This run uses the IHP SG13G2 PDK with a modified .lib file. The gates' delay, capacitance and power values were changed, so the results differ from those of the original IHP SG13G2. The other PDK files (.lef, .gds, wire RC) are unchanged.

**src/rtl/snn_frame_loader_if.sv**
```systemverilog
// snn_frame_loader_if: bundles the UART-side, core-side and status signals of
// the frame loader. The master modport is the environment (UART pair + core),
// the slave modport is the frame loader itself.
interface snn_frame_loader_if #(
  parameter int DATA_W = 8,
  parameter int ADDR_W = 7
);
  logic              rx_rdy;
  logic [DATA_W-1:0] rx_data;
  logic              tx_busy;
  logic              tx_start;
  logic [DATA_W-1:0] tx_data;
  logic              frame_rdy;
  logic [ADDR_W-1:0] rd_addr;
  logic [DATA_W-1:0] rd_data;
  logic              result_vld;
  logic [DATA_W-1:0] result;
  logic [7:0]        led;
  logic              overrun;

  modport master (
    output rx_rdy, rx_data, tx_busy, rd_addr, result_vld, result,
    input  tx_start, tx_data, frame_rdy, rd_data, led, overrun
  );

  modport slave (
    input  rx_rdy, rx_data, tx_busy, rd_addr, result_vld, result,
    output tx_start, tx_data, frame_rdy, rd_data, led, overrun
  );
endinterface

```
**src/rtl/snn_frame_loader.sv**
```systemverilog
// snn_frame_loader: buffers a FRAME_BYTES-long frame of UART bytes for the SNN
// core, returns the core's result byte over UART and on the LEDs.
// Ports: clk, rst_n (synchronous, active-low); bus (snn_frame_loader_if.slave):
//   rx_rdy/rx_data in, tx_busy in, tx_start/tx_data out, frame_rdy out,
//   rd_addr in / rd_data out (1-cycle registered read), result_vld/result in,
//   led out, overrun out (sticky until reset).
// Optional feature: define SNN_ECHO_EN to echo every accepted frame byte.
module snn_frame_loader #(
  parameter int DATA_W      = 8,
  parameter int FRAME_BYTES = 98,
  parameter int ADDR_W      = $clog2(FRAME_BYTES)
) (
  input logic               clk,
  input logic               rst_n,
  snn_frame_loader_if.slave bus
);

  typedef enum logic [1:0] {LOAD, FULL, SEND} state_t;

  state_t            state;
  state_t            state_nxt;

  // Frame buffer; deliberately not reset.
  logic [DATA_W-1:0] mem [FRAME_BYTES];

  logic [ADDR_W-1:0] wr_cnt;
  logic [DATA_W-1:0] res_reg;
  logic [DATA_W-1:0] tx_hold;
  logic [DATA_W-1:0] rd_q;
  logic [7:0]        led_q;
  logic [7:0]        led_nxt;
  logic              overrun_q;

  logic              last_byte;
  logic              wr_en;
  logic              res_take;
  logic              send_fire;
  logic              frame_rdy_c;

  assign last_byte = (wr_cnt == ADDR_W'(FRAME_BYTES - 1));

  // LED shows the low byte of the result, zero-extended for narrow results.
  if (DATA_W >= 8) begin : g_led_trunc
    assign led_nxt = bus.result[7:0];
  end else begin : g_led_ext
    assign led_nxt = {{(8 - DATA_W){1'b0}}, bus.result};
  end

  // State register
  always_ff @(posedge clk) begin
    if (!rst_n) state <= LOAD;
    else        state <= state_nxt;
  end

  // Next-state logic
  always_comb begin
    state_nxt = state;
    unique case (state)
      LOAD:    if (bus.rx_rdy && last_byte) state_nxt = FULL;
      FULL:    if (bus.result_vld)          state_nxt = SEND;
      SEND:    if (!bus.tx_busy)            state_nxt = LOAD;
      default: state_nxt = LOAD;
    endcase
  end

  // Output / strobe decode
  always_comb begin
    wr_en       = (state == LOAD) && bus.rx_rdy;
    res_take    = (state == FULL) && bus.result_vld;
    send_fire   = (state == SEND) && !bus.tx_busy;
    frame_rdy_c = (state == FULL);
  end

  // Buffer write port
  always_ff @(posedge clk) begin
    if (wr_en) mem[wr_cnt] <= bus.rx_data;
  end

`ifdef SNN_ECHO_EN
  logic echo_pend;
`endif

  always_ff @(posedge clk) begin
    if (!rst_n) begin
      wr_cnt    <= '0;
      res_reg   <= '0;
      led_q     <= '0;
      overrun_q <= 1'b0;
      tx_hold   <= '0;
      rd_q      <= '0;
`ifdef SNN_ECHO_EN
      echo_pend <= 1'b0;
`endif
    end else begin
      // Old data is returned when reading the address being written.
      rd_q <= mem[bus.rd_addr];

      if (wr_en) wr_cnt <= last_byte ? '0 : wr_cnt + 1'b1;

      if (bus.rx_rdy && (state != LOAD)) overrun_q <= 1'b1;

      if (res_take) begin
        res_reg <= bus.result;
        led_q   <= led_nxt;
      end

      // tx_hold keeps the last transmitted byte so tx_data stays put
      // between transmit requests.
`ifdef SNN_ECHO_EN
      echo_pend <= wr_en && !bus.tx_busy;
      if (wr_en && !bus.tx_busy) tx_hold <= bus.rx_data;
      else if (send_fire)        tx_hold <= res_reg;
`else
      if (send_fire) tx_hold <= res_reg;
`endif
    end
  end

  // The result request is combinational on SEND so it can go out in the
  // first cycle after capture; the echo request is one cycle after rx_rdy.
`ifdef SNN_ECHO_EN
  assign bus.tx_start = send_fire || echo_pend;
`else
  assign bus.tx_start = send_fire;
`endif
  assign bus.tx_data   = send_fire ? res_reg : tx_hold;
  assign bus.frame_rdy = frame_rdy_c;
  assign bus.rd_data   = rd_q;
  assign bus.led       = led_q;
  assign bus.overrun   = overrun_q;

endmodule

```
**src/flat_wrapper.sv**
```systemverilog
// flat-port wrapper written by rule: the top's interface ports become plain ports
module snn_frame_loader_flat 
#(
  parameter int DATA_W      = 8,
  parameter int FRAME_BYTES = 98,
  parameter int ADDR_W      = $clog2(FRAME_BYTES)
)
  (clk, rst_n, bus_rx_rdy, bus_rx_data, bus_tx_busy, bus_rd_addr, bus_result_vld, bus_result, bus_tx_start, bus_tx_data, bus_frame_rdy, bus_rd_data, bus_led, bus_overrun);
  snn_frame_loader_if #(.DATA_W(DATA_W), .ADDR_W(ADDR_W)) bus_i ();
  input logic clk;
  input logic rst_n;
  input wire logic [$bits(bus_i.rx_rdy)-1:0] bus_rx_rdy;
  input wire logic [$bits(bus_i.rx_data)-1:0] bus_rx_data;
  input wire logic [$bits(bus_i.tx_busy)-1:0] bus_tx_busy;
  input wire logic [$bits(bus_i.rd_addr)-1:0] bus_rd_addr;
  input wire logic [$bits(bus_i.result_vld)-1:0] bus_result_vld;
  input wire logic [$bits(bus_i.result)-1:0] bus_result;
  output wire logic [$bits(bus_i.tx_start)-1:0] bus_tx_start;
  output wire logic [$bits(bus_i.tx_data)-1:0] bus_tx_data;
  output wire logic [$bits(bus_i.frame_rdy)-1:0] bus_frame_rdy;
  output wire logic [$bits(bus_i.rd_data)-1:0] bus_rd_data;
  output wire logic [$bits(bus_i.led)-1:0] bus_led;
  output wire logic [$bits(bus_i.overrun)-1:0] bus_overrun;
  assign bus_i.rx_rdy = bus_rx_rdy;
  assign bus_i.rx_data = bus_rx_data;
  assign bus_i.tx_busy = bus_tx_busy;
  assign bus_i.rd_addr = bus_rd_addr;
  assign bus_i.result_vld = bus_result_vld;
  assign bus_i.result = bus_result;
  assign bus_tx_start = bus_i.tx_start;
  assign bus_tx_data = bus_i.tx_data;
  assign bus_frame_rdy = bus_i.frame_rdy;
  assign bus_rd_data = bus_i.rd_data;
  assign bus_led = bus_i.led;
  assign bus_overrun = bus_i.overrun;
  snn_frame_loader #(.DATA_W(DATA_W), .FRAME_BYTES(FRAME_BYTES), .ADDR_W(ADDR_W)) u_core (.clk(clk), .rst_n(rst_n), .bus(bus_i));
endmodule
```
**config.mk**
```make
export PLATFORM = ihp-sg13g2
export DESIGN_NAME = snn_frame_loader_flat
export DESIGN_NICKNAME = d
export VERILOG_FILES = /design/src/rtl/snn_frame_loader_if.sv /design/src/rtl/snn_frame_loader.sv /design/src/flat_wrapper.sv
export SDC_FILE = /design/constraint.sdc
export NUM_CORES = 1
export LEC_CHECK = 0
export BUFFER_PORTS_ARGS = -buffer_cell sg13g2_buf_2
export CAP_MARGIN = 20
export CORE_MARGIN = 25
export CORE_UTILIZATION = 62
export DETAILED_ROUTE_END_ITERATION = 10
export GPL_TIMING_DRIVEN = 1
export LIB_FILES = /design/modified/sg13g2_stdcell_typ_1p20V_25C.lib
export PLACE_DENSITY = 0.9
export SLEW_MARGIN = 40
export SYNTH_ARGS = -nofsm -noshare
export SYNTH_HDL_FRONTEND = slang
export SYNTH_SLANG_ARGS = --single-unit
```
**constraint.sdc**
```tcl
create_clock -name clk -period 1.6 [get_ports clk]
set_clock_uncertainty 0.05 [all_clocks]
set_input_delay 0.16 -clock clk [delete_from_list [all_inputs] [get_ports clk]]
set_output_delay 0.16 -clock clk [all_outputs]
set_load 0.005 [all_outputs]
```
**ihp-sg13g2_excerpts/config.mk**
```make
# Excerpt of ihp-sg13g2/config.mk
# The design's config.mk overrides what is set with ?=.
export DONT_USE_CELLS += \
sg13g2_lgcp_1 \
sg13g2_sighold \
sg13g2_slgcp_1 \
sg13g2_dfrbp_2
export IO_PLACER_V ?= Metal2
export IO_PLACER_H ?= Metal3
export MIN_ROUTING_LAYER    ?= Metal2
export MAX_ROUTING_LAYER    ?= Metal5
```
**ihp-sg13g2_excerpts/tech.lef**
```lef
# Excerpt of ihp-sg13g2/lef/sg13g2_tech.lef
LAYER Metal2
  TYPE ROUTING ;
  DIRECTION VERTICAL ;
  PITCH 0.48 ;
  WIDTH 0.20 ;
END Metal2
LAYER Metal3
  TYPE ROUTING ;
  DIRECTION HORIZONTAL ;
  PITCH 0.42 ;
  WIDTH 0.20 ;
END Metal3
LAYER Metal4
  TYPE ROUTING ;
  DIRECTION VERTICAL ;
  PITCH 0.48 ;
  WIDTH 0.20 ;
END Metal4
LAYER Metal5
  TYPE ROUTING ;
  DIRECTION HORIZONTAL ;
  PITCH 0.42 ;
  WIDTH 0.20 ;
END Metal5
# Excerpt of ihp-sg13g2/lef/sg13g2_stdcell.lef
SITE CoreSite
  CLASS CORE ;
  SIZE 0.48 BY 3.78 ;
END CoreSite
```
**ihp-sg13g2_excerpts/setRC.tcl**
```tcl
# Excerpt of ihp-sg13g2/setRC.tcl
# kohm/um and pF/um, for estimates until the routed wires are extracted.
set_layer_rc -layer Metal2 -resistance 2.53519E-03 -capacitance 1.69121E-04
set_layer_rc -layer Metal3 -resistance 1.54329E-03 -capacitance 1.82832E-04
set_layer_rc -layer Metal4 -resistance 6.31424E-04 -capacitance 1.66454E-04
set_layer_rc -layer Metal5 -resistance 6.84051E-04 -capacitance 8.57431E-05
set_wire_rc -signal -resistance 2.07259E-03 -capacitance 1.73072E-04
set_wire_rc -clock -resistance 2.48603E-03 -capacitance 1.44812E-04
```
**ihp-sg13g2_excerpts/modified/cells.lib**
```liberty
/* Modified .lib (not the original IHP SG13G2 values) */
/* Excerpt of the modified library that the flow read. Cells: for some kinds of gate, the type with
   the most instances after synthesis (run 1). Some cells of the worst setup path after synthesis
   (run 1) are included. Some of that path's arcs have their delay table, with only the index points
   near the path's slews and loads. Where several tables fit an arc's edges, the slowest sets its
   delay; tables that set no delay on this path are left out. The other tables are samples, cut to
   their first index points. Everything else is left out. */
/* /design/modified/sg13g2_stdcell_typ_1p20V_25C.lib (modified) */
library (sg13g2_stdcell_typ_1p20V_25C) {
  delay_model : table_lookup;
  capacitive_load_unit (1,pf);
  leakage_power_unit : "1pW";
  time_unit : "1ns";
  voltage_unit : "1V";
  input_threshold_pct_fall : 50;
  input_threshold_pct_rise : 50;
  nom_voltage : 1.2;
  output_threshold_pct_fall : 50;
  output_threshold_pct_rise : 50;
  slew_lower_threshold_pct_fall : 20;
  slew_lower_threshold_pct_rise : 20;
  slew_upper_threshold_pct_fall : 80;
  slew_upper_threshold_pct_rise : 80;
  power_lut_template (POWER_7x7ds1) {
    variable_1 : input_transition_time;
    variable_2 : total_output_net_capacitance;
  }
  lu_table_template (TIMING_DELAY_7x7ds1) {
    variable_1 : input_net_transition;
    variable_2 : total_output_net_capacitance;
  }
  power_lut_template (passive_POWER_7x1ds1) {
    variable_1 : input_transition_time;
  }
  cell (sg13g2_a21oi_1) {
    area : 9.072;
    cell_leakage_power : 103.029;
    pin (Y) {
      direction : "output";
      function : "!((A1*A2)+B1)";
      timing () {
        related_pin : "A1";
        timing_sense : negative_unate;
        timing_type : combinational;
        cell_fall (TIMING_DELAY_7x7ds1) {
          index_1 ("0.0186, 0.0966, 0.174");
          index_2 ("0.001, 0.0234");
          values ( \
            "0.0311949, 0.106079", \
            "0.0542198, 0.139267", \
            "0.0686244, 0.168456" \
          );
        }
      }
    }
    pin (A1) {
      direction : "input";
      capacitance : 0.00370712;
    }
    pin (A2) {
      direction : "input";
      capacitance : 0.00375087;
    }
    pin (B1) {
      direction : "input";
      capacitance : 0.0035403;
    }
  }
  cell (sg13g2_a221oi_1) {
    area : 14.5152;
    pin (Y) {
      direction : "output";
      function : "!((A1*A2)+(B1*B2)+C1)";
      timing () {
        related_pin : "C1";
        timing_sense : negative_unate;
        timing_type : combinational;
        when : "(A1 * !A2 * !B1 * !B2)";
        cell_fall (TIMING_DELAY_7x7ds1) {
          index_1 ("0.0186, 0.0966, 0.174");
          index_2 ("0.001, 0.0234");
          values ( \
            "0.0197829, 0.0604686", \
            "0.0396879, 0.0973154", \
            "0.050442, 0.125036" \
          );
        }
      }
    }
    pin (A1) {
      direction : "input";
      capacitance : 0.00364886;
    }
    pin (A2) {
      direction : "input";
      capacitance : 0.00369304;
    }
    pin (B1) {
      direction : "input";
      capacitance : 0.00359717;
    }
    pin (B2) {
      direction : "input";
      capacitance : 0.00371533;
    }
    pin (C1) {
      direction : "input";
      capacitance : 0.00351276;
    }
  }
  cell (sg13g2_and2_1) {
    area : 9.072;
    cell_leakage_power : 121.097;
    pin (X) {
      direction : "output";
      function : "(A*B)";
      timing () {
        related_pin : "A";
        timing_sense : positive_unate;
        timing_type : combinational;
        cell_rise (TIMING_DELAY_7x7ds1) {
          index_1 ("0.0186, 0.0966");
          index_2 ("0.001, 0.0234, 0.039");
          values ( \
            "0.0437563, 0.0891541, 0.117998", \
            "0.0650016, 0.111042, 0.139836" \
          );
        }
      }
    }
    pin (A) {
      direction : "input";
      capacitance : 0.00289852;
    }
    pin (B) {
      direction : "input";
      capacitance : 0.00289118;
    }
  }
  cell (sg13g2_buf_1) {
    area : 7.2576;
    cell_leakage_power : 121.349;
    pin (X) {
      direction : "output";
      function : "A";
      internal_power () {
        related_pin : "A";
        rise_power (POWER_7x7ds1) {
          index_1 ("0.0186, 0.0966");
          index_2 ("0.001, 0.0234");
          values ( \
            "0.00697159, 0.00747179", \
            "0.00664052, 0.00705051" \
          );
        }
      }
    }
    pin (A) {
      direction : "input";
      capacitance : 0.00203705;
    }
  }
  cell (sg13g2_buf_2) {
    area : 9.072;
    pin (X) {
      direction : "output";
      function : "A";
      timing () {
        related_pin : "A";
        timing_sense : positive_unate;
        timing_type : combinational;
        cell_rise (TIMING_DELAY_7x7ds1) {
          index_1 ("0.0186, 0.0966, 0.174");
          index_2 ("0.001, 0.0468, 0.078, 0.1296");
          values ( \
            "0.0499008, 0.11232, 0.151271, 0.215307", \
            "0.0832225, 0.146603, 0.185512, 0.249503", \
            "0.104782, 0.169482, 0.20845, 0.272521" \
          );
        }
      }
    }
    pin (A) {
      direction : "input";
      capacitance : 0.00235733;
    }
  }
  cell (sg13g2_dfrbpq_1) {
    area : 48.9888;
    cell_leakage_power : 433.939;
    pin (Q) {
      direction : "output";
      function : "IQ";
      timing () {
        related_pin : "CLK";
        timing_sense : non_unate;
        timing_type : rising_edge;
        cell_rise (TIMING_DELAY_7x7ds1) {
          index_1 ("0.0186, 0.0966, 0.174");
          index_2 ("0.001, 0.0234, 0.039");
          values ( \
            "0.0937872, 0.132934, 0.158923", \
            "0.11633, 0.155821, 0.18188", \
            "0.131731, 0.17115, 0.197203" \
          );
        }
      }
    }
    pin (CLK) {
      direction : "input";
      capacitance : 0.00312974;
      internal_power () {
        rise_power (passive_POWER_7x1ds1) {
          index_1 ("0.0186, 0.0966, 0.174");
          values ( \
            "0.0212099, 0.0204682, 0.0205188" \
          );
        }
      }
    }
    pin (D) {
      direction : "input";
      capacitance : 0.00160417;
    }
    pin (RESET_B) {
      direction : "input";
      capacitance : 0.00574793;
    }
    ff (IQ,IQN) {
      clear : "RESET_B'";
      clocked_on : "CLK";
      next_state : "D";
    }
  }
  cell (sg13g2_inv_1) {
    area : 5.4432;
    cell_leakage_power : 57.3329;
    pin (Y) {
      direction : "output";
      function : "!(A)";
      timing () {
        related_pin : "A";
        timing_sense : negative_unate;
        timing_type : combinational;
        cell_rise (TIMING_DELAY_7x7ds1) {
          index_1 ("0.0186, 0.0966, 0.174");
          index_2 ("0.001, 0.0234, 0.039");
          values ( \
            "0.0201534, 0.083199, 0.125574", \
            "0.0390367, 0.124831, 0.168895", \
            "0.0484701, 0.157809, 0.207012" \
          );
        }
      }
    }
    pin (A) {
      direction : "input";
      capacitance : 0.00255203;
    }
  }
  cell (sg13g2_mux2_1) {
    area : 18.144;
    cell_leakage_power : 177.364;
    pin (X) {
      direction : "output";
      function : "(!S*A0)+(S*A1)";
      internal_power () {
        related_pin : "S";
        rise_power (POWER_7x7ds1) {
          index_1 ("0.0186, 0.0966, 0.174");
          index_2 ("0.001, 0.0234, 0.039");
          values ( \
            "0.00962138, 0.0100248, 0.010054", \
            "0.00952456, 0.00990753, 0.00996944", \
            "0.00949148, 0.00979941, 0.00986471" \
          );
        }
      }
    }
    pin (A0) {
      direction : "input";
      capacitance : 0.00300299;
    }
    pin (A1) {
      direction : "input";
      capacitance : 0.00311538;
    }
    pin (S) {
      direction : "input";
      capacitance : 0.00545433;
    }
  }
  cell (sg13g2_mux4_1) {
    area : 38.1024;
    pin (X) {
      direction : "output";
      function : "(A0*(!S0*!S1))+(A1*(S0*!S1))+(A2*(!S0*S1))+(A3*(S0*S1))";
      timing () {
        related_pin : "S0";
        timing_sense : negative_unate;
        timing_type : combinational;
        when : "(A2 * !A3 * S1)";
        cell_fall (TIMING_DELAY_7x7ds1) {
          index_1 ("0.0186, 0.0966, 0.174");
          index_2 ("0.001, 0.0234, 0.039");
          values ( \
            "0.124694, 0.176499, 0.202243", \
            "0.150034, 0.201748, 0.227562", \
            "0.166198, 0.217856, 0.243389" \
          );
        }
      }
    }
    pin (A0) {
      direction : "input";
      capacitance : 0.00300499;
    }
    pin (A1) {
      direction : "input";
      capacitance : 0.00298052;
    }
    pin (A2) {
      direction : "input";
      capacitance : 0.00300353;
    }
    pin (A3) {
      direction : "input";
      capacitance : 0.00307023;
    }
    pin (S0) {
      direction : "input";
      capacitance : 0.00890868;
    }
    pin (S1) {
      direction : "input";
      capacitance : 0.00541949;
    }
  }
  cell (sg13g2_nand2_1) {
    area : 7.2576;
    cell_leakage_power : 78.8082;
    pin (Y) {
      direction : "output";
      function : "!(A*B)";
      timing () {
        related_pin : "B";
        timing_sense : negative_unate;
        timing_type : combinational;
        cell_rise (TIMING_DELAY_7x7ds1) {
          index_1 ("0.0186, 0.0966");
          index_2 ("0.001, 0.0234, 0.039");
          values ( \
            "0.0182706, 0.0622635, 0.0921398", \
            "0.0360433, 0.0920964, 0.122829" \
          );
        }
      }
    }
    pin (A) {
      direction : "input";
      capacitance : 0.0032611;
    }
    pin (B) {
      direction : "input";
      capacitance : 0.00336528;
    }
  }
  cell (sg13g2_nor2_1) {
    area : 7.2576;
    cell_leakage_power : 106.142;
    pin (Y) {
      direction : "output";
      function : "!(A+B)";
    }
    pin (A) {
      direction : "input";
      capacitance : 0.003588;
    }
    pin (B) {
      direction : "input";
      capacitance : 0.00344449;
    }
  }
  cell (sg13g2_nor4_1) {
    area : 10.8864;
    pin (Y) {
      direction : "output";
      function : "!(A+B+C+D)";
      timing () {
        related_pin : "B";
        timing_sense : negative_unate;
        timing_type : combinational;
        cell_rise (TIMING_DELAY_7x7ds1) {
          index_1 ("0.0186, 0.0966, 0.174");
          index_2 ("0.001, 0.0234");
          values ( \
            "0.100985, 0.343813", \
            "0.123792, 0.367737", \
            "0.139043, 0.386851" \
          );
        }
      }
    }
    pin (A) {
      direction : "input";
      capacitance : 0.00352436;
    }
    pin (B) {
      direction : "input";
      capacitance : 0.00354354;
    }
    pin (C) {
      direction : "input";
      capacitance : 0.00350735;
    }
    pin (D) {
      direction : "input";
      capacitance : 0.00334246;
    }
  }
  cell (sg13g2_o21ai_1) {
    area : 9.072;
    cell_leakage_power : 102.578;
    pin (Y) {
      direction : "output";
      function : "!((A1+A2)*B1)";
      timing () {
        related_pin : "A1";
        timing_sense : negative_unate;
        timing_type : combinational;
        cell_rise (TIMING_DELAY_7x7ds1) {
          index_1 ("0.0186, 0.0966");
          index_2 ("0.001, 0.0234");
          values ( \
            "0.0561469, 0.187847", \
            "0.0800926, 0.215067" \
          );
        }
      }
    }
    pin (A1) {
      direction : "input";
      capacitance : 0.00313554;
    }
    pin (A2) {
      direction : "input";
      capacitance : 0.00310676;
    }
    pin (B1) {
      direction : "input";
      capacitance : 0.00298496;
    }
  }
  cell (sg13g2_or2_1) {
    area : 9.072;
    cell_leakage_power : 109.15;
    pin (X) {
      direction : "output";
      function : "(A+B)";
      timing () {
        related_pin : "A";
        timing_sense : positive_unate;
        timing_type : combinational;
        cell_rise (TIMING_DELAY_7x7ds1) {
          index_1 ("0.0186, 0.0966, 0.174");
          index_2 ("0.001, 0.0234, 0.039");
          values ( \
            "0.0563667, 0.122341, 0.165774", \
            "0.0935304, 0.160028, 0.203514", \
            "0.117497, 0.184864, 0.228309" \
          );
        }
      }
    }
    pin (A) {
      direction : "input";
      capacitance : 0.00264156;
    }
    pin (B) {
      direction : "input";
      capacitance : 0.00245792;
    }
  }
  cell (sg13g2_tiehi) {
    area : 7.2576;
    cell_leakage_power : 60.9694;
    pin (L_HI) {
      direction : "output";
      function : "1";
    }
  }
  cell (sg13g2_xor2_1) {
    area : 14.5152;
    cell_leakage_power : 225.477;
    pin (X) {
      direction : "output";
      function : "(A^B)";
      timing () {
        related_pin : "A";
        timing_sense : non_unate;
        timing_type : combinational;
        cell_rise (TIMING_DELAY_7x7ds1) {
          index_1 ("0.0186, 0.0966");
          index_2 ("0.001, 0.0234, 0.039");
          values ( \
            "0.0305376, 0.0991468, 0.146137", \
            "0.0454166, 0.116359, 0.163502" \
          );
        }
      }
    }
    pin (A) {
      direction : "input";
      capacitance : 0.00706668;
    }
    pin (B) {
      direction : "input";
      capacitance : 0.0063168;
    }
  }
}
```
# results with the modified .lib
# The excerpt's cells in the synthesized netlist (run 1)
[synth_cells_by_type] cell_type="mux2_1" count=859 total_area_um2=15585.7
[synth_cells_by_type] cell_type="dfrbpq_1" count=818 total_area_um2=40072.8
[synth_cells_by_type] cell_type="mux4_1" count=180 total_area_um2=6858.4
[synth_cells_by_type] cell_type="buf_1" count=140 total_area_um2=1016.1
[synth_cells_by_type] cell_type="nor2_1" count=121 total_area_um2=878.2
[synth_cells_by_type] cell_type="buf_2" count=107 total_area_um2=970.7
[synth_cells_by_type] cell_type="nand2_1" count=74 total_area_um2=537.1
[synth_cells_by_type] cell_type="o21ai_1" count=40 total_area_um2=362.9
[synth_cells_by_type] cell_type="a21oi_1" count=39 total_area_um2=353.8
[synth_cells_by_type] cell_type="a221oi_1" count=23 total_area_um2=333.8
[synth_cells_by_type] cell_type="and2_1" count=20 total_area_um2=181.4
[synth_cells_by_type] cell_type="inv_1" count=11 total_area_um2=59.9
[synth_cells_by_type] cell_type="or2_1" count=8 total_area_um2=72.6
[synth_cells_by_type] cell_type="nor4_1" count=6 total_area_um2=65.3
[synth_cells_by_type] cell_type="xor2_1" count=2 total_area_um2=29.0
[synth_cells_by_type] cell_type="tiehi" count=1 total_area_um2=7.3
[synth_cells_by_type] cell_type="other types (18)" count=230 total_area_um2=2653.9
[synth_cells_by_type] cell_type="all cells" count=2679 total_area_um2=70038.9

# Worst setup path after synthesis (run 1), arc by arc
# Ideal clock, no wire load.
[synth_path_start] kind="input-to-reg" port_arrival_ns=0.1600
[synth_path_arcs] cell_type="buf_2" arc="A->X" edges="rise->rise" input_transition_ns=0.0000 load_cap_pF=0.0144 cell_delay_ns=0.0601
[synth_path_arcs] cell_type="buf_2" arc="A->X" edges="rise->rise" input_transition_ns=0.0358 load_cap_pF=0.0827 cell_delay_ns=0.1647
[synth_path_arcs] cell_type="buf_2" arc="A->X" edges="rise->rise" input_transition_ns=0.1573 load_cap_pF=0.0908 cell_delay_ns=0.2193
[synth_path_arcs] cell_type="mux4_1" arc="S0->X" edges="rise->fall" input_transition_ns=0.1721 load_cap_pF=0.0032 cell_delay_ns=0.1710
[synth_path_arcs] cell_type="nand2_1" arc="B->Y" edges="fall->rise" input_transition_ns=0.0262 load_cap_pF=0.0037 cell_delay_ns=0.0254
[synth_path_arcs] cell_type="a21oi_1" arc="A1->Y" edges="rise->fall" input_transition_ns=0.0293 load_cap_pF=0.0036 cell_delay_ns=0.0430
[synth_path_arcs] cell_type="nor4_1" arc="B->Y" edges="fall->rise" input_transition_ns=0.0342 load_cap_pF=0.0036 cell_delay_ns=0.1338
[synth_path_arcs] cell_type="a221oi_1" arc="C1->Y" edges="rise->fall" input_transition_ns=0.1131 load_cap_pF=0.0016 cell_delay_ns=0.0437
[synth_capture] arrival_ns=1.0210 required_ns=1.4726 setup_slack_ns=0.4516

# results with the modified .lib
==> run metrics, run 1 <==
status=finished with violations; failing checks=fanout limit; PortBufs=54; Syn Std Cell Area=70,000 um2; die height=386 um; number of endpoints failing setup at the final stage=0; Yosys warning count=1; io pins=55; gate count of the mapped netlist=2,679; RePlAce Congestion=0.539; most common library cells after synthesis=mux2_1 (859), dfrbpq_1 (818), mux4_1 (180); Max stage delay on crit path=0.33 ns; Worst Hold Class=input pin to register; core area=112,000 um2; worst slew margin relative to its limit=84.7%; CTS buffer count=120; gr usage total=13.7%; CTS Buffer Depth=3; placed insts=3,644; CP endpoint kind=register; vias in the first global route=27,000; chip width=386 um; Most used DFF post-synth=dfrbpq_1; pwr dens=923 nW/um2; antenna violations before repair=0; R2R setup slack=0.09 ns; Final Hold Fails=0; First-pass DRT Iterations=5; Tapcell Cnt=0; max-cap violation count=0; crit path DAT=1.76 ns; FP Rows=88; max-slew violation count=0; # DRC=0; WHS=0.0726 ns; Slew @ Worst Pin=0.383 ns; worst path cell trace=dlygate4sd3_1, buf_2, inv_1, nor3_2, nand2_2, buf_4, nor2_1, buf_1, mux2_1; Synth area leaders=dfrbpq_1 (57%), mux2_1 (22%), mux4_1 (9.8%); final instance area=83,200 um2; drt total wl=159,000 um; first-pass GRT wire length=231,000 um; Routed wire per std cell=41.9 um; kind of critical path=input pin to register; CTS HTree Levels=4; CP max FO=7; Reg clk slew, reported paths=0.02 ns; Peak Freq=633 MHz; DP Worst Slack=0.0452 ns; CTS tree=built; clk root buf=buf_16; nets=3,816; worst r2r path cells=7; antenna viol nets, final=0; Die ar.=149,000 um2; synth unique cells=34; detail-routed via count per cell=6.87; unrepaired setup endpoints after global routing=yes; clock sinks=818; worst reg2reg endpoint=u_core.mem[12][5]; worst hold start=bus_rx_data[6]; static leakage=2440 nW; largest net degree at the start of global routing=17; Min-Delay Path Depth=2; Multi-input gate area=26,900 um2; DRT iter0 DRCs=2,138; Worst R2R Start=u_core.state[1]; Starting Density=62.8%; Clk Latency, worst-skew pair=0.31 ns; Setup crit start kind=input pin; Synth top area share=57.2%; vias post-DR=26,100; pins over their fanout limit=1; Filler cells=3,762; Tmin final=1.58 ns; slowest CP cell=dlygate4sd3_1; DP Wirelength=110,000 um; Reg area=40,100 um2; register area share after synthesis=57.2%; share of cells above drive strength 1=9.14%; max reg flops=784; mean area per synthesized cell=26.1 um2; Area after DPL=77,000 um2; VDD IR max=17,700 uV; Cell Count, Final, Fillers Out=3,796; Ant. Diodes=0; grt total ovfl=0; largest area contributor in the netlist=dfrbpq_1; FF+latch count, synth=818; fin crit share=98.7%; Top reg by flops=u_core.mem; WHS Endpoint=u_core.mem[36][6]; Synth-to-Final Area Change=18.8%; setup slack after layout=0.0209 ns; Crit path required time=1.78 ns; top-count cell post-synth=mux2_1
==> per-layer routing <==
metal	up-vias	share of wire (%)	wire length, um	GRT usage (%)
Metal1	12000	-	-	-
Metal2	12800	51	80600	33.7
Metal3	1291	41	65300	20.3
Metal4	44	8.3	13200	2.26
Metal5	-	0.14	219	0
==> metrics by stage <==
step	setup TNS (ns)	utilization [%]	total power, mW
after floorplan	0	-	55.8
after global placement	0	69.0	56.3
after detailed placement	0	69.0	56.4
after CTS	0	74.5	76.5
after global routing	-0.00174	74.6	77.5
final	0	74.6	76.8
==> worst max-delay path, delay by kind of cell <==
kind / cells / cell delay, ns
muxes: 1 / 0.15
buffers and inverters: 5 / 0.84
and+or+nand+nor: 3 / 0.59
==> cell type report <==
type | instances | share of cell area (%)
clock buffers | 129 | 7.03
multi-input cells | 1533 | 32.3
repair buffers | 486 | 5.28
inverters | 11 | 0.0720
tie cells | 818 | 7.13
clock inverters | 1 | 0.0218
flip-flops and latches | 818 | 48.2
==> logic make-up (layout without fill, tap and decap cells) <==
logic type	count (synthesis)	after routing	share of synthesized area [%]
mux	1039	1039	32.0
flops	818	818	57.2
simple gates	373	373	4.52
buf+inv	327	627	4.40
compound gates	118	118	1.75
xor+xnor	3	3	0.0622
other cells	1	818	0.0104
==> worst max-delay path by stage <==
stage / startpoint / end / slack, ns / depth (start not counted)
after floorplan: bus_rd_addr[2] / u_core.bus.rd_data[3] / 0.45 / 8
after global placement: bus_rd_addr[2] / u_core.bus.rd_data[2] / 0.04 / 9
after detailed placement: bus_rd_addr[2] / u_core.bus.rd_data[2] / 0.05 / 9
after CTS: u_core.state[1] / u_core.mem[13][2] / 0.07 / 7
after global routing: u_core.state[1] / u_core.mem[12][5] / -0.002 / 7
final: bus_rx_rdy / u_core.mem[12][5] / 0.02 / 9
==> cells in the final DEF (no fill, tap or decap), types with 8 or more instances in the layout <==
master,count
nand2_2,11
nand2_1,73
buf_8,16
nor2_1,121
inv_1,11
or2_1,8
nand3_1,28
nand2b_1,33
dfrbpq_1,818
tiehi,818
mux2_1,859
o21ai_1,40
nand4_1,17
buf_4,17
a21oi_1,39
buf_1,267
nor2b_1,29
nor3_1,10
and2_1,20
buf_16,129
a221oi_1,23
a22oi_1,16
buf_2,166
dlygate4sd3_1,20
mux4_1,180
==> what timing repair did <==
action	CTS	global route
endpoints found under the setup margin	0	33
setup buffers	0	2
hold buffers	20	0
gates resized for setup	0	2
hold endpoints to repair	21	0
==> where the power goes <==
group	internal, mW	switching, mW	total, mW
clock	14.3	6.30	20.6
sequential	53.9	0.120	54.0
combinational	1.01	1.20	2.22
Power figures use the tool's default switching activity.
==> run 2, diff against run 1 <==
- CORE_UTILIZATION: 62 -> 55
- PLACE_DENSITY: 0.9 -> 0.81
# results with the modified .lib
==> run 2 against run 1 <==
Against the previous run:
- the flow still finishes with violations (fanout limit)
- utilization down 8.7 points
- largest power group unchanged
- register-to-register slack better by 0.03 ns
- non-clock buffer count rose by 2
- critical path depth did not move
- clock power about the same
- highest routed layer unchanged
- critical path type unchanged
- sequential power is essentially flat
- global-route usage decreased by 3.0 points
- sequential share of layout area shrank 0.099 points
- fmax grew 2.7%
- worst hold slack got worse by 0.023 ns
- final cell count is essentially flat
- cell area rose by 0.21%
==> run metrics, run 2 (synthesis gave the netlist of run 1 again) <==
VDD IR max=11,000 uV (-38%); RePlAce Congestion=0.544 (+0.93%); unrepaired setup endpoints after global routing=no; worst r2r path cells=7 (unchanged); worst slew margin relative to its limit=83.7% (-1.0 points); fin crit share=96.1% (-2.6 points); FP Rows=94 (+6.8%); # DRC=0 (unchanged); detail-routed via count per cell=6.24 (-9.2%); Starting Density=55.3% (-7.4 points); PortBufs=54 (unchanged); kind of critical path=input pin to register; status=finished with violations; Die ar.=166,000 um2 (+11%); vias in the first global route=25,200 (-6.6%); First-pass DRT Iterations=5 (unchanged); crit path DAT=1.71 ns (-0.05 ns); grt total ovfl=0 (unchanged); Tapcell Cnt=0 (unchanged); Peak Freq=651 MHz (+2.7%); largest net degree at the start of global routing=17 (unchanged); die height=407 um (+5.4%); Filler cells=5,330 (+42%); DP Wirelength=104,000 um (-5.4%); clk root buf=buf_16; first-pass GRT wire length=203,000 um (-12%); DRT iter0 DRCs=1,448 (-32%); max reg flops=784 (unchanged); pwr dens=918 nW/um2 (-0.56%); CP max FO=8 (+1); core area=127,000 um2 (+13%); static leakage=3330 nW (+37%); drt total wl=139,000 um (-13%); gr usage total=10.7% (-3.0 points); Min-Delay Path Depth=2 (unchanged); TNS Setup=0 ns (unchanged); antenna violations before repair=0 (unchanged); max-slew violation count=0 (unchanged); CTS tree=built; Area after DPL=77,200 um2 (+0.25%); clock sinks=818 (unchanged); vias post-DR=23,700 (-9.1%); pins over their fanout limit=1 (unchanged); Final Hold Fails=0 (unchanged); Clk Latency, worst-skew pair=0.30 ns (about the same); Crit path required time=1.78 ns (about the same); chip width=407 um (+5.4%); WL Metal4=6220 um (-53%); Worst Hold Class=input pin to register; Ant. Diodes=0 (unchanged); Reg clk slew, reported paths=0.02 ns (about the same); Top reg by flops=u_core.mem; CTS Buffer Depth=3 (unchanged); number of endpoints failing setup at the final stage=0 (unchanged); Metal3 wire length=64,300 um (-1.4%); CTS HTree Levels=4 (unchanged); Slew @ Worst Pin=0.409 ns (+0.0256 ns); final instance area=83,400 um2 (+0.21%); DRT Metal2 WL=67,600 um (-16%); most frequent cells in the layout=mux2_1 (859), dfrbpq_1 (818), tiehi (818); io pins=55 (unchanged); Routed wire per std cell=36.5 um (-13%); Synth-to-Final Area Change=19.1%; failing checks=fanout limit; nets=3,818 (+0.052%); CTS buffer count=120 (unchanged); Tmin final=1.54 ns (-0.0419 ns); antenna viol nets, final=0 (unchanged); max-cap violation count=0 (unchanged); commonest non-fill, non-tap cell in the layout=mux2_1; Setup crit start kind=input pin; share of cells above drive strength 1=9.53% (+0.39 points); CP endpoint kind=register
## run 2: cell type report
type                    count  area [um2]  area share (%)
tie cells                 818        5940            7.12
clock inverters             1        18.1          0.0218
flip-flops and latches    818       40100            48.1
multi-input cells        1533       26900            32.2
repair buffers            488        4570            5.48
inverters                  11        59.9          0.0718
clock buffers             129        5850            7.02
## run 2: worst max-delay path, cell delays in order
cell and delay [ns]:
dlygate4sd3_1 0.32, buf_2 0.08, inv_1 0.09, nor3_2 0.24
nand2_1 0.22, buf_4 0.16, nor2_1 0.07, buf_1 0.23
mux2_1 0.14
## run 2: worst paths after layout
check,start,endpoint,slack [ns]
max,bus_rx_rdy,u_core.mem[53][2],0.06
min,bus_rx_data[5],u_core.mem[13][5],0.05
max reg2reg,u_core.state[1],u_core.mem[53][2],0.12
min reg2reg,u_core.mem[69][4],u_core.mem[69][4],0.14
## run 2: per-stage QoR
step / worst slack (ns) / instances / utilization (%) / hold WS [ns] / power [mW]
3_3_place_gp: 0.0635 / 3647 / 61.0 / 0.134 / 56.4
2_1_floorplan: 0.452 / 3496 / - / 0.126 / 55.8
4_1_cts: 0.106 / 3798 / 65.9 / 0.00395 / 76.5
6_report: 0.0628 / 3798 / 65.9 / 0.0501 / 76.5
3_5_place_dp: 0.0730 / 3647 / 61.0 / 0.135 / 56.4
5_1_grt: 0.0108 / 3798 / 65.9 / 0.00469 / 77.4
## run 2: per-layer routing
metal	share of wire (%)	GRT usage [%]
Metal5	0.37	0.0779
Metal2	49	24.7
Metal4	4.5	0.633
Metal3	46	18.2
## run 2: where the power goes
part	internal, mW	total (mW)	switching [mW]
clock	14.3	20.4	6.11
combinational	1.04	2.16	1.12
sequential	53.9	54.0	0.0992
total	69.2	76.5	7.33
## run 2: timing repair
action	CTS	global route
setup buffers	0	0
resized for setup	0	1
setup endpoints to repair	0	4
hold endpoints to repair	18	0
hold buffers	21	0
==> run 3, diff against run 2 <==
- CORE_ASPECT_RATIO: not set -> 0.7
# results with the modified .lib
==> run 3 against run 2 <==
Against the previous run:
- the run still ends with fanout limit unresolved
- combinational power barely moved
- sequential share of layout area barely moved
- via count shrank 2.0%
- flip-flop and latch count unchanged
- register-to-register slack lost 0.03 ns
- sequential power about the same
==> run metrics, run 3 (synthesis gave the netlist of run 1 again) <==
core area=126,000 um2 (-0.81%); vias in the first global route=25,500 (+0.99%); Starting Density=55.8% (+0.45 points); Final Hold Fails=0 (unchanged); worst hold start=bus_rx_data[5]; io pins=55 (unchanged); Filler cells=5,321 (-0.17%); antenna violations before repair=0 (unchanged); CP endpoint kind=register; Reg clk slew, reported paths=0.02 ns (about the same); status=finished with violations; Ant. Diodes=0 (unchanged); slowest CP cell=dlygate4sd3_1; CP max FO=8 (unchanged); Tmin final=1.56 ns (+0.0269 ns); Routed wire per std cell=37.2 um (+1.9%); PortBufs=54 (unchanged); kind of critical path=input pin to register; drt total wl=141,000 um (+1.8%); die height=349 um (-14%); VDD IR max=9860 uV (-10%); gr usage total=10.8% (+0.053 points); R2R setup slack=0.09 ns (-0.03 ns); global route hottest layer=Metal2; Slew @ Worst Pin=0.396 ns (-0.0131 ns); clock sinks=818 (unchanged); unrepaired setup endpoints after global routing=no; worst path cell trace=dlygate4sd3_1, buf_2, inv_1, nor3_2, nand2_1, or2_1, buf_2, nor2_1, buf_2, mux2_1; CP bufs+invs=5 (unchanged); failing checks=fanout limit; Crit path required time=1.77 ns (about the same); max reg flops=784 (unchanged); static leakage=3250 nW (-2.4%); grt total ovfl=0 (unchanged); nets=3,816 (-0.052%); total power=76.6 mW (+0.12%); Peak Freq=639 MHz (-1.7%); first-pass GRT wire length=206,000 um (+1.8%); Tapcell Cnt=0 (unchanged); Synth-to-Final Area Change=19.0% (about the same); worst r2r path cells=8 (+1); Worst R2R Start=u_core.state[1]; max-cap violation count=0 (unchanged); antenna viol nets, final=0 (unchanged); crit-path most repeated cell=buf_2; vias post-DR=23,200 (-2.0%); CTS Buffer Depth=3 (unchanged); Metal2 global-route usage=22.6% (-2.1 points); DP Wirelength=106,000 um (+2.5%); Metal4 global-route usage=0.531% (-0.10 points); pins over their fanout limit=1 (unchanged); Worst Hold Class=input pin to register; FP Rows=78 (-17%); RePlAce Congestion=0.582 (+7.0%); detail-routed via count per cell=6.12 (-1.9%); Clk Latency, worst-skew pair=0.30 ns (about the same); number of endpoints failing setup at the final stage=0 (unchanged); First-pass DRT Iterations=5 (unchanged); fin crit share=97.8% (+1.7 points); WL Metal4=4630 um (-26%); CTS HTree Levels=4 (unchanged); pwr dens=920 nW/um2 (+0.18%); DRT Metal2 WL=64,500 um (-4.6%); CTS buffer count=120 (unchanged); WHS Endpoint=u_core.mem[7][5]; Setup crit start kind=input pin; most frequent cells in the layout=mux2_1 (859), dfrbpq_1 (818), tiehi (818); chip width=477 um (+17%); worst slew margin relative to its limit=84.2% (+0.52 points); largest net degree at the start of global routing=17 (unchanged); commonest non-fill, non-tap cell in the layout=mux2_1; TNS Setup=0 ns (unchanged); clk root buf=buf_16; Top reg by flops=u_core.mem; delay-heaviest family, CP=buffers and inverters; DRT iter0 DRCs=1,304 (-9.9%); Final Util=66.4% (+0.49 points); max-slew violation count=0 (unchanged); Metal3 wire length=71,500 um (+11%); Die ar.=166,000 um2 (+0.34%); crit path DAT=1.73 ns (+0.02 ns); Min-Delay Path Depth=2 (unchanged); worst reg2reg endpoint=u_core.mem[35][0]; number of gates resized after cts=0 (unchanged); share of cells above drive strength 1=9.62% (+0.084 points); Max stage delay on crit path=0.31 ns (about the same); CTS tree=built; # DRC=0 (unchanged); GR Util Metal3=20.2% (+2.0 points)
-- run 3: changes by cell type in the layout (fill, tap and decap cells not counted) --
cell / before / now
buf_1: 252 / 249
buf_2: 173 / 176
buf_4: 18 / 21
buf_8: 24 / 21
dlygate4sd3_1: 21 / 19
-- run 3: final cells by class --
class | instances | area, um2 | share of cell area (%)
clock buffers | 129 | 5850 | 7.02
clock inverters | 1 | 18.1 | 0.0218
inverters | 11 | 59.9 | 0.0719
multi-input cells | 1533 | 26900 | 32.3
flip-flops and latches | 818 | 40100 | 48.1
tie cells | 818 | 5940 | 7.12
repair buffers | 486 | 4510 | 5.42
-- run 3: what timing repair did --
item / 4_1_cts / 5_1_grt
hold buffers: 19 / 0
endpoints found under the hold margin: 19 / 0
setup buffers: 0 / 0
-- run 3: worst max-delay path by stage --
stage	startpoint	to	slack [ns]	cells after the start
floorplan	bus_rd_addr[2]	u_core.bus.rd_data[3]	0.45	8
global placement	bus_rd_addr[3]	u_core.bus.rd_data[1]	0.10	9
detailed placement	bus_rd_addr[3]	u_core.bus.rd_data[1]	0.11	9
CTS	bus_tx_busy	bus_tx_data[1]	0.13	6
global route	u_core.state[1]	u_core.mem[35][4]	0.02	8
finish	bus_rx_rdy	u_core.mem[35][0]	0.04	10
-- run 3: where the power goes --
group | internal, mW | switching (mW)
Combinational | 1.03 | 1.12
Clock | 14.3 | 6.20
Sequential | 53.9 | 0.0982
-- run 3: metrics by stage --
stage	cells	worst slack, ns	instance area [um2]	hold WS, ns
detailed placement	3647	0.111	77100	0.135
global route	3796	0.0238	83300	0.00931
CTS	3796	0.134	83300	0.00618
floorplan	3496	0.452	76000	0.126
global placement	3647	0.101	77100	0.134
finish	3796	0.0359	83300	0.0643
-- run 3: worst reg2reg max path, stage by stage, from the launching register on --
cell and delay, ns:
dfrbpq_1 0.11, or2_1 0.19, nor3_2 0.22, nand2_1 0.08, or2_1 0.13, buf_2 0.15
nor2_1 0.17, buf_2 0.21, mux2_1 0.13
-- run 3: routing by layer --
layer | up-vias | part of all wire, %
Metal5 | - | 0.35
Metal4 | 41 | 3.3
Metal3 | 529 | 51
Metal2 | 10800 | 46
Metal1 | 11900 | -
